File: src/rtl/ecg_preproc_sequencer_if.sv
// Handshake bundle between the ECG preprocessing sequencer and its ADC,
// filter datapath and downstream consumer. master = sequencer side.
interface ecg_preproc_sequencer_if #(
  parameter int DATA_W = 32
) ();
  logic              adc_valid;
  logic [DATA_W-1:0] adc_data;
  logic              pp_start;
  logic [DATA_W-1:0] pp_din;
  logic              pp_done;
  logic [DATA_W-1:0] pp_dout;
  logic              out_valid;
  logic [DATA_W-1:0] out_data;
  logic              out_ready;

  modport master (
    input  adc_valid, adc_data, pp_done, pp_dout, out_ready,
    output pp_start, pp_din, out_valid, out_data
  );

  modport slave (
    output adc_valid, adc_data, pp_done, pp_dout, out_ready,
    input  pp_start, pp_din, out_valid, out_data
  );
endinterface

File: src/rtl/ecg_preproc_sequencer.sv
// ECG preprocessing sequencer: sample-rate tick, input FIFO, start/done issue FSM.
// Optional datapath watchdog enabled by defining PREPROC_TIMEOUT_EN.
module ecg_preproc_sequencer #(
  parameter int DATA_W     = 32,
  parameter int FIFO_DEPTH = 4,
  parameter int DIV        = 250,
  parameter int TIMEOUT    = 64
) (
  input  logic                          clk,
  input  logic                          rst_n,
  input  logic                          enable,
  output logic                          sample_tick,
  ecg_preproc_sequencer_if.master       link,
  output logic [$clog2(FIFO_DEPTH):0]   fifo_level,
  output logic                          overflow,
  output logic                          busy,
  output logic                          timeout_err
);

  localparam int unsigned AW = $clog2(FIFO_DEPTH);
  localparam int unsigned LW = AW + 1;
  localparam int unsigned CW = $clog2(DIV);

  typedef enum logic [1:0] {IDLE, START, WAIT, OUT} state_t;

  state_t            state;
  logic [CW-1:0]     tick_cnt;
  logic [DATA_W-1:0] mem [FIFO_DEPTH];
  logic [AW-1:0]     wr_ptr;
  logic [AW-1:0]     rd_ptr;
  logic              empty;
  logic              full;
  logic              pop;
  logic              push;

  assign empty = (fifo_level == '0);
  assign full  = (fifo_level == LW'(FIFO_DEPTH));
  assign pop   = (state == IDLE) && enable && !empty;
  // A pop in the same cycle frees a slot, so a push into a full FIFO still lands.
  assign push  = link.adc_valid && (!full || pop);

  // Tick is registered one count early so it is high while the count reads DIV-1.
  always_ff @(posedge clk) begin
    if (!rst_n) begin
      tick_cnt    <= '0;
      sample_tick <= 1'b0;
    end else if (enable) begin
      tick_cnt    <= (tick_cnt == CW'(DIV - 1)) ? '0 : tick_cnt + CW'(1);
      sample_tick <= (tick_cnt == CW'(DIV - 2));
    end else begin
      tick_cnt    <= '0;
      sample_tick <= 1'b0;
    end
  end

  always_ff @(posedge clk) begin
    if (push) begin
      mem[wr_ptr] <= link.adc_data;
    end
  end

  always_ff @(posedge clk) begin
    if (!rst_n) begin
      wr_ptr     <= '0;
      rd_ptr     <= '0;
      fifo_level <= '0;
      overflow   <= 1'b0;
    end else begin
      if (push) begin
        wr_ptr <= wr_ptr + AW'(1);
      end
      if (pop) begin
        rd_ptr <= rd_ptr + AW'(1);
      end
      if (push && !pop) begin
        fifo_level <= fifo_level + LW'(1);
      end else if (pop && !push) begin
        fifo_level <= fifo_level - LW'(1);
      end
      if (link.adc_valid && !push) begin
        overflow <= 1'b1;
      end
    end
  end

`ifdef PREPROC_TIMEOUT_EN
  localparam int unsigned WAIT_W = $clog2(TIMEOUT + 1);
  logic [WAIT_W-1:0] wait_cnt;
`else
  // Watchdog absent: the error flag is a constant tie-off.
  assign timeout_err = 1'b0 & (TIMEOUT > 0);
`endif

  always_ff @(posedge clk) begin
    if (!rst_n) begin
      state          <= IDLE;
      link.pp_start  <= 1'b0;
      link.pp_din    <= '0;
      link.out_valid <= 1'b0;
      link.out_data  <= '0;
      busy           <= 1'b0;
`ifdef PREPROC_TIMEOUT_EN
      wait_cnt       <= '0;
      timeout_err    <= 1'b0;
`endif
    end else begin
      case (state)
        IDLE: begin
          if (pop) begin
            link.pp_din   <= mem[rd_ptr];
            link.pp_start <= 1'b1;
            busy          <= 1'b1;
            state         <= START;
          end
        end
        START: begin
          link.pp_start <= 1'b0;
          state         <= WAIT;
`ifdef PREPROC_TIMEOUT_EN
          wait_cnt      <= '0;
`endif
        end
        WAIT: begin
          if (link.pp_done) begin
            link.out_data  <= link.pp_dout;
            link.out_valid <= 1'b1;
            state          <= OUT;
          end
`ifdef PREPROC_TIMEOUT_EN
          else if (wait_cnt == WAIT_W'(TIMEOUT - 1)) begin
            timeout_err <= 1'b1;
            busy        <= 1'b0;
            state       <= IDLE;
          end else begin
            wait_cnt <= wait_cnt + WAIT_W'(1);
          end
`endif
        end
        OUT: begin
          if (link.out_ready) begin
            link.out_valid <= 1'b0;
            busy           <= 1'b0;
            state          <= IDLE;
          end
        end
        default: state <= IDLE;
      endcase
    end
  end

endmodule

File: src/flat_wrapper.sv
// flat-port wrapper written by rule: the top's interface ports become plain ports
module ecg_preproc_sequencer_flat 
#(
  parameter int DATA_W     = 32,
  parameter int FIFO_DEPTH = 4,
  parameter int DIV        = 250,
  parameter int TIMEOUT    = 64
)
  (clk, rst_n, enable, sample_tick, fifo_level, overflow, busy, timeout_err, link_adc_valid, link_adc_data, link_pp_done, link_pp_dout, link_out_ready, link_pp_start, link_pp_din, link_out_valid, link_out_data);
  ecg_preproc_sequencer_if #(.DATA_W(DATA_W)) link_i ();
  input  logic clk;
  input  logic rst_n;
  input  logic enable;
  output logic sample_tick;
  output logic [$clog2(FIFO_DEPTH):0] fifo_level;
  output logic overflow;
  output logic busy;
  output logic timeout_err;
  input wire logic [$bits(link_i.adc_valid)-1:0] link_adc_valid;
  input wire logic [$bits(link_i.adc_data)-1:0] link_adc_data;
  input wire logic [$bits(link_i.pp_done)-1:0] link_pp_done;
  input wire logic [$bits(link_i.pp_dout)-1:0] link_pp_dout;
  input wire logic [$bits(link_i.out_ready)-1:0] link_out_ready;
  output wire logic [$bits(link_i.pp_start)-1:0] link_pp_start;
  output wire logic [$bits(link_i.pp_din)-1:0] link_pp_din;
  output wire logic [$bits(link_i.out_valid)-1:0] link_out_valid;
  output wire logic [$bits(link_i.out_data)-1:0] link_out_data;
  assign link_i.adc_valid = link_adc_valid;
  assign link_i.adc_data = link_adc_data;
  assign link_i.pp_done = link_pp_done;
  assign link_i.pp_dout = link_pp_dout;
  assign link_i.out_ready = link_out_ready;
  assign link_pp_start = link_i.pp_start;
  assign link_pp_din = link_i.pp_din;
  assign link_out_valid = link_i.out_valid;
  assign link_out_data = link_i.out_data;
  ecg_preproc_sequencer #(.DATA_W(DATA_W), .FIFO_DEPTH(FIFO_DEPTH), .DIV(DIV), .TIMEOUT(TIMEOUT)) u_core (.clk(clk), .rst_n(rst_n), .enable(enable), .sample_tick(sample_tick), .link(link_i), .fifo_level(fifo_level), .overflow(overflow), .busy(busy), .timeout_err(timeout_err));
endmodule
File: config.mk
export PLATFORM = ihp-sg13g2
export DESIGN_NAME = ecg_preproc_sequencer_flat
export DESIGN_NICKNAME = d
export VERILOG_FILES = /design/src/rtl/ecg_preproc_sequencer_if.sv /design/src/rtl/ecg_preproc_sequencer.sv /design/src/flat_wrapper.sv
export SDC_FILE = /design/constraint.sdc
export NUM_CORES = 1
export LEC_CHECK = 0
export BUFFER_PORTS_ARGS = -buffer_cell sg13g2_buf_2
export CAP_MARGIN = 20
export CELL_PAD_IN_SITES_DETAIL_PLACEMENT = 2
export CELL_PAD_IN_SITES_GLOBAL_PLACEMENT = 2
export CORE_ASPECT_RATIO = 1.1
export CORE_MARGIN = 24
export CORE_UTILIZATION = 38
export DETAILED_ROUTE_END_ITERATION = 6
export PLACE_DENSITY_LB_ADDON = 0.1
export REMOVE_ABC_BUFFERS = 1
export SLEW_MARGIN = 15
export SYNTH_ARGS = -nofsm -noshare
export SYNTH_HDL_FRONTEND = slang
export SYNTH_SLANG_ARGS = --single-unit
File: constraint.sdc
create_clock -name clk -period 1.1 [get_ports clk]
set_input_delay 0.11 -clock clk [delete_from_list [all_inputs] [get_ports clk]]
set_output_delay 0.11 -clock clk [all_outputs]
set_load 0.005 [all_outputs]
==> impl_metrics.py, run 1 <==
metrics = {
    "final_layout": {
        "area_delta_synth_final_pct": 33.89,
        "final_cell_mix": "dfrbpq_1, tiehi, buf_2",
        "drive_gt1_share_pct": 20.30,
        "nNetsFinal": 1287,
        "final_cell_area_mm2": 0.02337,
        "final_core_util_pct": 52.25,
        "antennaDiodeCount": 0,
    },
    "route": {
        "routed-via-count": 6494,
        "wl_per_cell_um": 30.78,
        "wirelength_mm": 37.46,
        "antenna_left": 0,
        "dr.pass1.iters": 4,
        "vias_per_cell": 5.336,
        "drc": 0,
        "drtIter0Drc": 234,
    },
    "cts": {
        "worstSkewPairLatency_ns": 0.31,
        "cts.sinks": 214,
        "clockBufferDepth": 3,
        "htree_levels": 2,
        "cts_tree": "built",
        "cts_root_buffer": "buf_8",
        "numCtsBuffers": 32,
        "clk_pin_slew_worst_paths_ns": 0.03,
    },
    "grt": {
        "track_usage_pct": 7.112,
        "grt_max_degree": 9,
        "grt_overflow_total": 0,
        "grt_pass1_vias": 7586,
        "grt_antenna_before_repair": 0,
        "grt_pass1_wl_mm": 56.55,
    },
    "timing": {
        "drv_fanout": 0,
        "worstMarginPinSlew_ns": 0.2445,
        "slew_viol_final": 0,
        "rsz0062_at_grt": "true",
        "slew-limit-headroom_pct": 90.25,
        "clock.fmax_mhz": 932.9,
        "period_share_pct": 97.45,
        "hold-worst-slack_ns": 0.02017,
        "fin_ws_ns": 0.02810,
        "finalCriticalPeriod_ns": 1.072,
        "finClkSkew_ns": 0.007564,
        "finalSetupViolations": 0,
        "finalHoldViolCount": 0,
    },
    "floorplan": {
        "chipWidth_um": 252.3,
        "fp.dieH_um": 272.8,
        "initial_core_util_pct": 39.03,
        "ios": 143,
        "rows": 58,
        "die-area_mm2": 0.06883,
        "nWellTaps": 0,
        "coreArea_mm2": 0.04473,
    },
    "setup_path": {
        "worstSetupPathType": "register to register",
        "cpLargestDelayFamily": "flip-flops",
        "end_kind": "register",
        "critPathMaxStageDelay_ns": 0.26,
        "worstReg2RegStart": "u_core.state[0]$_SDFFE_PN0P_",
        "crit_arrival_ns": 1.26,
        "rr_endpoint": "u_core.mem[1][2]$_DFFE_PP_",
        "path_max_fanout": 8,
        "reg2reg_depth": 5,
        "rrSetupSlack_ns": 0.03,
        "crit_path_start_kind": "register",
        "crit_required_ns": 1.29,
        "critical_path_buf_inv_count": 2,
        "cpMaxStageDelayCell": "dfrbpq_1",
        "crit_chain": "nor2_2, o21ai_1, buf_8, buf_16, mux2_1",
    },
    "power": {
        "seqPwrFrac_pct": 59.2,
        "power_mw": 22.38,
        "p_per_area_mw_per_mm2": 957.8,
        "p_leak_nw": 1492,
        "p_comb_share_pct": 12.8,
        "power_frac_clock_pct": 28.0,
        "ir_drop_v": 0.02479,
        "swShare_pct": 17.39,
        "p_sw_mw": 3.893,
        "internal_power_mw": 18.49,
    },
    "synth": {
        "ys_warn_count": 1,
        "synth_xor_xnor_area_share_pct": 0.5821,
        "ys_seq_elements": 214,
        "ys_seq_area_share_pct": 60.06,
        "synthCells": 742,
        "syn_avg_cell_area_um2": 23.52,
        "syn_area_mm2": 0.01745,
        "synth-simple-area-share_pct": 7.692,
        "synth_compound_area_share_pct": 6.268,
        "synth_cell_types": 34,
        "synthMuxAreaShare_pct": 20.60,
        "synth_comb_area_leader": "multiplexers",
    },
    "place": {
        "port_buffers": 141,
        "pre_cts_ws_ns": -0.04273,
        "placed_area_mm2": 0.02081,
        "place_congestion": 0.5293,
        "place_hpwl_mm": 28.49,
    },
    "flow_run": {
        "cap_violations": 0,
    },
    "outcome": {
        "status": "finished, final reports clean",
    },
    "min_path": {
        "min-delay-path-class": "input port to register",
        "holdPathStages": 2,
        "holdPathEnd": "u_core.mem[3][5]$_DFFE_PP_",
        "min_from": "link_adc_data[5]",
    },
}
-- through the flow --
step | TNS, ns | instances
after floorplan | -240.88 | 893
after global placement | -0.05662 | 1132
after detailed placement | -2.043 | 1132
after CTS | -0.9479 | 1205
after global routing | -5.123 | 1217
final | 0 | 1217
-- layout make-up --
cell class	count	area [um^2]
Fill cell	2575	21360
Inverter	8	45.36
Clock buffer	33	1388
Tie cell	215	1560
Sequential cell	214	10480
Timing Repair Buffer	290	3718
Clock inverter	1	7.258
Multi-Input combinational cell	456	6167
-- cell families (layout without fill, tap and decap cells) --
family / after synthesis / count (layout)
compound gates: 120 / 120
xor+xnor: 7 / 7
buf+inv: 70 / 332
flops: 214 / 214
mux: 163 / 163
other cells: 2 / 215
simple gates: 166 / 166
-- cell usage after synthesis (all sizes together) --
master | number | area share [%]
xor2 | 2 | 0.17
or4 | 2 | 0.18
dfrbpq | 214 | 60
and4 | 2 | 0.17
nand3b | 2 | 0.15
tiehi | 1 | 0.042
inv | 8 | 0.26
or2 | 1 | 0.062
xnor2 | 5 | 0.42
mux4 | 32 | 7.0
o21ai | 72 | 3.7
and2 | 6 | 0.31
nand2 | 106 | 4.4
a22oi | 1 | 0.062
and3 | 2 | 0.15
mux2 | 131 | 14
a21o | 1 | 0.073
nand2b | 3 | 0.19
nor3 | 7 | 0.36
a21oi | 46 | 2.4
nor4 | 4 | 0.31
buf | 62 | 4.4
nor2 | 21 | 0.89
tielo | 1 | 0.042
nand3 | 6 | 0.31
nor2b | 4 | 0.21
-- layer usage --
metal	track usage [%]	wire (um)	up-vias	part of all wire, %
Metal5	0	2	-	0.0053
Metal4	0	89	2	0.24
Metal3	11.43	16800	13	45
Metal2	17.72	20570	2924	55
Metal1	-	-	3555	-
-- worst max path at each step --
stage,from,to,slack [ns],cells past startpoint
after floorplan,u_core.state[0]$_SDFFE_PN0P_,u_core.mem[0][0]$_DFFE_PP_,-1.37,3
after global placement,u_core.fifo_level[1]$_SDFFE_PN0P_,u_core.mem[0][26]$_DFFE_PP_,-0.01,6
after detailed placement,u_core.fifo_level[1]$_SDFFE_PN0P_,u_core.mem[2][19]$_DFFE_PP_,-0.04,6
after CTS,u_core.fifo_level[0]$_SDFFE_PN0P_,u_core.link.pp_din[8]$_SDFFE_PN0P_,-0.03,7
after global routing,u_core.state[1]$_SDFFE_PN0P_,u_core.mem[0][8]$_DFFE_PP_,-0.07,6
final,u_core.state[0]$_SDFFE_PN0P_,u_core.mem[1][2]$_DFFE_PP_,0.03,5
-- worst register-to-register path, stage by stage, from the launching register on --
cell and delay (ns):
dfrbpq_1 0.26, nor2_2 0.11, o21ai_1 0.18, buf_8 0.16, buf_16 0.10, mux2_1 0.16
-- power by group through the flow --
stage	clock (mW)	sequential (mW)	combinational [mW]
final	6.27	13.3	2.87
after global routing	6.62	13.4	3.13
after CTS	6.36	13.3	2.84
after detailed placement	0	13.4	2.68
after global placement	0	13.3	2.63
after floorplan	0	13.2	1.74
-- sequential cells by signal (all words and copies together) (netlist names) --
signal / cells
u_core.link.pp_din: 32
u_core.wr_ptr: 2
u_core.busy: 1
u_core.tick_cnt: 8
u_core.sample_tick: 1
u_core.rd_ptr: 2
u_core.overflow: 1
u_core.mem: 128
u_core.link.out_valid: 1
u_core.link.out_data: 32
u_core.link.pp_start: 1
u_core.fifo_level: 3
u_core.state: 2
-- repair_timing --
item | CTS | global route
endpoints found under the hold margin | 36 | 7
resized for setup | 16 | 22
gates cloned | 0 | 0
setup buffers | 4 | 8
hold buffers | 35 | 5
endpoints found under the setup margin | 114 | 178
pin swaps | 6 | 4
Note: power is estimated with default switching activity, not from simulation.
==> run 2, diff against run 1 <==
clock period = 0.9 ns   (was 1.1 ns; I/O delays follow)
==> impl_metrics.py, run 2 (same netlist as run 1, synthesis figures left out) <==
metrics = {
    "route": {
        "antenna_left": 0,
        "drtIter0Drc": 214,
        "vias_per_cell": 5.365,
        "wirelength_mm": 39.59,
        "drc": 0,
        "routed-via-count": 6808,
        "wl_per_cell_um": 31.19,
        "dr.pass1.iters": 4,
    },
    "final_layout": {
        "top_register": "u_core.mem",
        "area_delta_synth_final_pct": 41.81,
        "final_cells": 1269,
        "reg.largest.list": "u_core.mem (128), u_core.link.out_data (32), u_core.link.pp_din (32)",
        "antennaDiodeCount": 0,
        "drive_gt1_share_pct": 25.77,
        "multi_input_area_mm2": 0.006379,
        "nNetsFinal": 1339,
        "final_cell_mix": "tiehi, dfrbpq_1, buf_2",
        "largest_register_ffs": 128,
        "final_core_util_pct": 55.34,
        "final_common_cell": "tiehi",
        "seqCellArea_mm2": 0.01049,
        "num-fill-cells": 2468,
    },
    "floorplan": {
        "chipWidth_um": 252.3,
        "fp.dieH_um": 272.8,
        "initial_core_util_pct": 39.03,
        "coreArea_mm2": 0.04473,
        "die-area_mm2": 0.06883,
        "nWellTaps": 0,
        "ios": 143,
        "rows": 58,
    },
    "timing": {
        "fin_ws_ns": -0.2308,
        "period_share_pct": 125.6,
        "slew-limit-headroom_pct": 90.86,
        "slew_viol_final": 0,
        "worstMarginPinSlew_ns": 0.2291,
        "rsz0062_at_grt": "true",
        "clock.fmax_mhz": 884.3,
        "finalHoldViolCount": 0,
        "finClkSkew_ns": 0.006667,
        "finalCriticalPeriod_ns": 1.131,
        "finalSetupViolations": 199,
        "drv_fanout": 0,
    },
    "cts": {
        "clockBufferDepth": 3,
        "htree_levels": 2,
        "worstSkewPairLatency_ns": 0.30,
        "cts_tree": "built",
        "clk_pin_slew_worst_paths_ns": 0.03,
        "cts_root_buffer": "buf_8",
        "cts.sinks": 214,
        "numCtsBuffers": 32,
    },
    "power": {
        "p_leak_nw": 1441,
        "ir_drop_v": 0.02710,
        "power_mw": 27.84,
        "p_per_area_mw_per_mm2": 1125,
    },
    "setup_path": {
        "crit_arrival_ns": 1.31,
        "worstSetupPathType": "register to register",
        "end_kind": "register",
        "crit_required_ns": 1.08,
        "path_max_fanout": 4,
        "crit_path_start_kind": "register",
    },
    "outcome": {
        "violations": "setup timing",
        "status": "finished with violations",
    },
    "place": {
        "port_buffers": 141,
        "place_congestion": 0.5320,
        "place_hpwl_mm": 28.75,
        "dp.cells": 1152,
    },
    "flow_run": {
        "cap_violations": 0,
    },
    "min_path": {
        "min-delay-path-class": "input port to register",
    },
    "grt": {
        "grt_antenna_before_repair": 0,
        "grt_max_degree": 9,
        "grt_pass1_vias": 7812,
        "grt_pass1_wl_mm": 58.95,
        "track_usage_pct": 7.400,
        "grt_overflow_total": 0,
    },
}
[run 2: area by class of cell]
| cell class | count | share of cell area, % |
|---|---|---|
| clock buffer | 33 | 5.608 |
| clock inverter | 1 | 0.02932 |
| inverter | 8 | 0.1833 |
| multi-input combinational | 456 | 25.77 |
| sequential | 214 | 42.38 |
| tie | 215 | 6.304 |
| timing repair buffer | 342 | 19.72 |
[run 2: routing by layer]
layer | wire length [um] | vias up | track usage, %
Metal5 | 0 | - | 0
Metal4 | 34 | 0 | 0
Metal3 | 16860 | 10 | 11.41
Metal2 | 22690 | 3132 | 19.07
Metal1 | - | 3666 | -
[run 2: where the power goes]
group / switching (mW) / total, mW / internal [mW]
registers: 0.698 / 16.2 / 15.5
clock network: 2.76 / 7.67 / 4.91
logic: 1.45 / 3.98 / 2.54
total: 4.91 / 27.8 / 22.9
[run 2: critical path, stage by stage (launching register included)]
cell and delay (ns):
dfrbpq_1 0.17, nand2b_2 0.15, buf_4 0.11, buf_8 0.07, buf_1 0.07, buf_2 0.09
or4_2 0.22, nand3_1 0.07, a21oi_1 0.06
[run 2: repair_timing]
action | CTS | global route
resized for setup | 67 | 58
setup buffers | 16 | 12
pin swaps | 25 | 16
hold endpoints to repair | 121 | 4
endpoints found under the setup margin | 208 | 212
hold buffers | 59 | 1
[run 2: worst paths after layout]
check | from | to | slack (ns) | depth (start not counted)
worst max register to register | u_core.state[1]$_SDFFE_PN0P_ | u_core.fifo_level[1]$_SDFFE_PN0P_ | -0.23 | 8
worst min-delay path | link_adc_data[3] | u_core.mem[1][3]$_DFFE_PP_ | 0.02 | 2
worst max-delay path | u_core.state[1]$_SDFFE_PN0P_ | u_core.fifo_level[1]$_SDFFE_PN0P_ | -0.23 | 8
worst min register to register | u_core.link.pp_din[7]$_SDFFE_PN0P_ | u_core.link.pp_din[7]$_SDFFE_PN0P_ | 0.29 | 2
[run 2: metrics by stage]
step                      hold slack, ns  setup TNS, ns  setup WS, ns  cell area [um^2]
final                            0.02116         -28.40       -0.2308             24750
after global routing           -0.001747         -39.88       -0.2895             24750
after CTS                     0.00008174         -24.71       -0.1877             24350
after detailed placement          0.2677         -37.85       -0.2534             21400
after global placement            0.2643         -29.49       -0.1854             21400
after floorplan                   0.1774        -281.68        -1.572             18220
==> run 3, diff against run 2 <==
CORE_UTILIZATION = 42   (was 38)
clock period = 1.2 ns   (was 0.9 ns; I/O delays follow)
==> impl_metrics.py, run 3 (same netlist as run 1, synthesis figures left out) <==
metrics = {
    "cts": {
        "cts_root_buffer": "buf_8",
        "htree_levels": 2,
        "clk_pin_slew_worst_paths_ns": 0.03,
        "cts_tree": "built",
        "numCtsBuffers": 32,
        "clockBufferDepth": 3,
        "worstSkewPairLatency_ns": 0.30,
        "cts.sinks": 214,
    },
    "setup_path": {
        "crit_chain": "nand2b_2, nor2_2, o21ai_1, buf_2, buf_8, buf_8, mux2_1",
        "cpMaxStageDelayCell": "dfrbpq_1",
        "critical_path_buf_inv_count": 3,
        "worstReg2RegStart": "u_core.state[1]$_SDFFE_PN0P_",
        "cp_common_cell": "buf_8",
        "crit_arrival_ns": 1.30,
        "rrSetupSlack_ns": 0.08,
        "cpLargestDelayFamily": "simple AND/OR/NAND/NOR gates",
        "crit_required_ns": 1.38,
        "path_max_fanout": 8,
        "crit_path_start_kind": "register",
        "rr_endpoint": "u_core.mem[2][11]$_DFFE_PP_",
        "worstSetupPathType": "register to register",
        "reg2reg_depth": 7,
        "critPathMaxStageDelay_ns": 0.17,
        "end_kind": "register",
    },
    "final_layout": {
        "reg.largest.list": "u_core.mem (128), u_core.link.out_data (32), u_core.link.pp_din (32)",
        "final_cell_area_mm2": 0.02255,
        "antennaDiodeCount": 0,
        "drive_gt1_share_pct": 20.12,
        "largest_register_ffs": 128,
        "nNetsFinal": 1258,
        "top_register": "u_core.mem",
        "final_cell_mix": "dfrbpq_1, tiehi, buf_2",
        "area_delta_synth_final_pct": 29.17,
    },
    "power": {
        "p_per_area_mw_per_mm2": 902.8,
        "p_leak_nw": 1251,
        "ir_drop_v": 0.01832,
        "power_mw": 20.35,
    },
    "min_path": {
        "min-delay-path-class": "input port to register",
        "holdPathStages": 3,
        "holdPathEnd": "u_core.link.out_data[15]$_SDFFE_PN0P_",
        "min_from": "link_pp_dout[15]",
    },
    "place": {
        "place_hpwl_mm": 27.81,
        "place_congestion": 0.5576,
        "placed_area_mm2": 0.02061,
        "port_buffers": 141,
    },
    "floorplan": {
        "ios": 143,
        "coreArea_mm2": 0.04032,
        "fp.dieH_um": 261.8,
        "rows": 55,
        "chipWidth_um": 242.4,
        "initial_core_util_pct": 43.29,
        "nWellTaps": 0,
        "die-area_mm2": 0.06345,
    },
    "timing": {
        "worstMarginPinSlew_ns": 0.2632,
        "drv_fanout": 0,
        "finClkSkew_ns": 0.007836,
        "finalSetupViolations": 0,
        "slew-limit-headroom_pct": 89.50,
        "finalHoldViolCount": 0,
        "clock.fmax_mhz": 893.0,
        "rsz0062_at_grt": "true",
        "finalCriticalPeriod_ns": 1.120,
        "period_share_pct": 93.32,
        "slew_viol_final": 0,
        "finalSetupTns_ns": 0,
    },
    "route": {
        "drt-metal2-wl_mm": 20.76,
        "vias_per_cell": 5.460,
        "drtIter0Drc": 222,
        "routed-via-count": 6486,
        "drc": 0,
        "wirelength_mm": 37.59,
        "wl_per_cell_um": 31.64,
        "antenna_left": 0,
        "wl_metal4_um": 193,
        "wl_metal3_mm": 16.63,
        "dr.pass1.iters": 4,
    },
    "flow_run": {
        "cap_violations": 0,
    },
    "grt": {
        "grt_overflow_total": 0,
        "track_usage_pct": 7.788,
        "grt_antenna_before_repair": 0,
        "grt_max_degree": 9,
        "grt_pass1_vias": 7498,
        "grt_pass1_wl_mm": 56.97,
    },
    "outcome": {
        "status": "finished, final reports clean",
    },
}
[run 3: worst reg2reg max path, stage by stage (launching register included)]
cell and delay (ns):
dfrbpq_1 0.17, nand2b_2 0.16, nor2_2 0.14, o21ai_1 0.11, buf_2 0.10, buf_8 0.09, buf_8 0.09, mux2_1 0.14
[run 3: area by class of cell]
| type | instances | area, um^2 |
|---|---|---|
| flip-flops and latches | 214 | 10480 |
| multi-input cells | 456 | 6160 |
| repair buffers | 261 | 2901 |
| inverters | 8 | 45.36 |
| clock inverters | 1 | 7.258 |
| clock buffers | 33 | 1388 |
| tie cells | 215 | 1560 |
| fillers | 2269 | 17770 |
[run 3: routing by layer]
layer / up-vias / GRT usage [%] / share of wire, %
Metal5: - / 0 / 0
Metal4: 0 / 0 / 0.51
Metal3: 33 / 12.32 / 44
Metal2: 2955 / 19.54 / 55
Metal1: 3498 / - / -
[run 3: stage by stage]
stage	hold WS, ns	instances	util, %	setup slack (ns)
final	0.02455	1188	55.92	0.08017
after floorplan	0.2074	893	-	-1.272
after global placement	0.2829	1124	51.13	0.04170
after CTS	0.001603	1188	55.78	-0.001316
after global routing	0.008929	1188	55.92	-0.004114
after detailed placement	0.2862	1124	51.13	-0.0007666
[run 3: how the worst max path moves through the flow]
stage / start / end / slack (ns) / cells past startpoint
4_1_cts: u_core.fifo_level[0]$_SDFFE_PN0P_ / u_core.mem[1][8]$_DFFE_PP_ / -0.001 / 6
3_3_place_gp: u_core.fifo_level[0]$_SDFFE_PN0P_ / u_core.mem[2][27]$_DFFE_PP_ / 0.04 / 6
6_report: u_core.state[1]$_SDFFE_PN0P_ / u_core.mem[2][11]$_DFFE_PP_ / 0.08 / 7
2_1_floorplan: u_core.state[0]$_SDFFE_PN0P_ / u_core.mem[0][0]$_DFFE_PP_ / -1.27 / 3
5_1_grt: u_core.state[1]$_SDFFE_PN0P_ / u_core.mem[2][11]$_DFFE_PP_ / -0.004 / 7
3_5_place_dp: u_core.fifo_level[0]$_SDFFE_PN0P_ / u_core.mem[2][27]$_DFFE_PP_ / -0.0008 / 6
[run 3: report_power, final]
part	total, mW	switching, mW	internal [mW]
combinational	2.48	0.960	1.52
clock	5.72	2.04	3.68
sequential	12.1	0.531	11.6
[run 3: timing repair]
item,CTS,global route
resized for setup,0,16
hold endpoints to repair,29,0
pin swaps,1,4
endpoints found under the setup margin,13,132
hold buffers,29,0
setup buffers,1,0
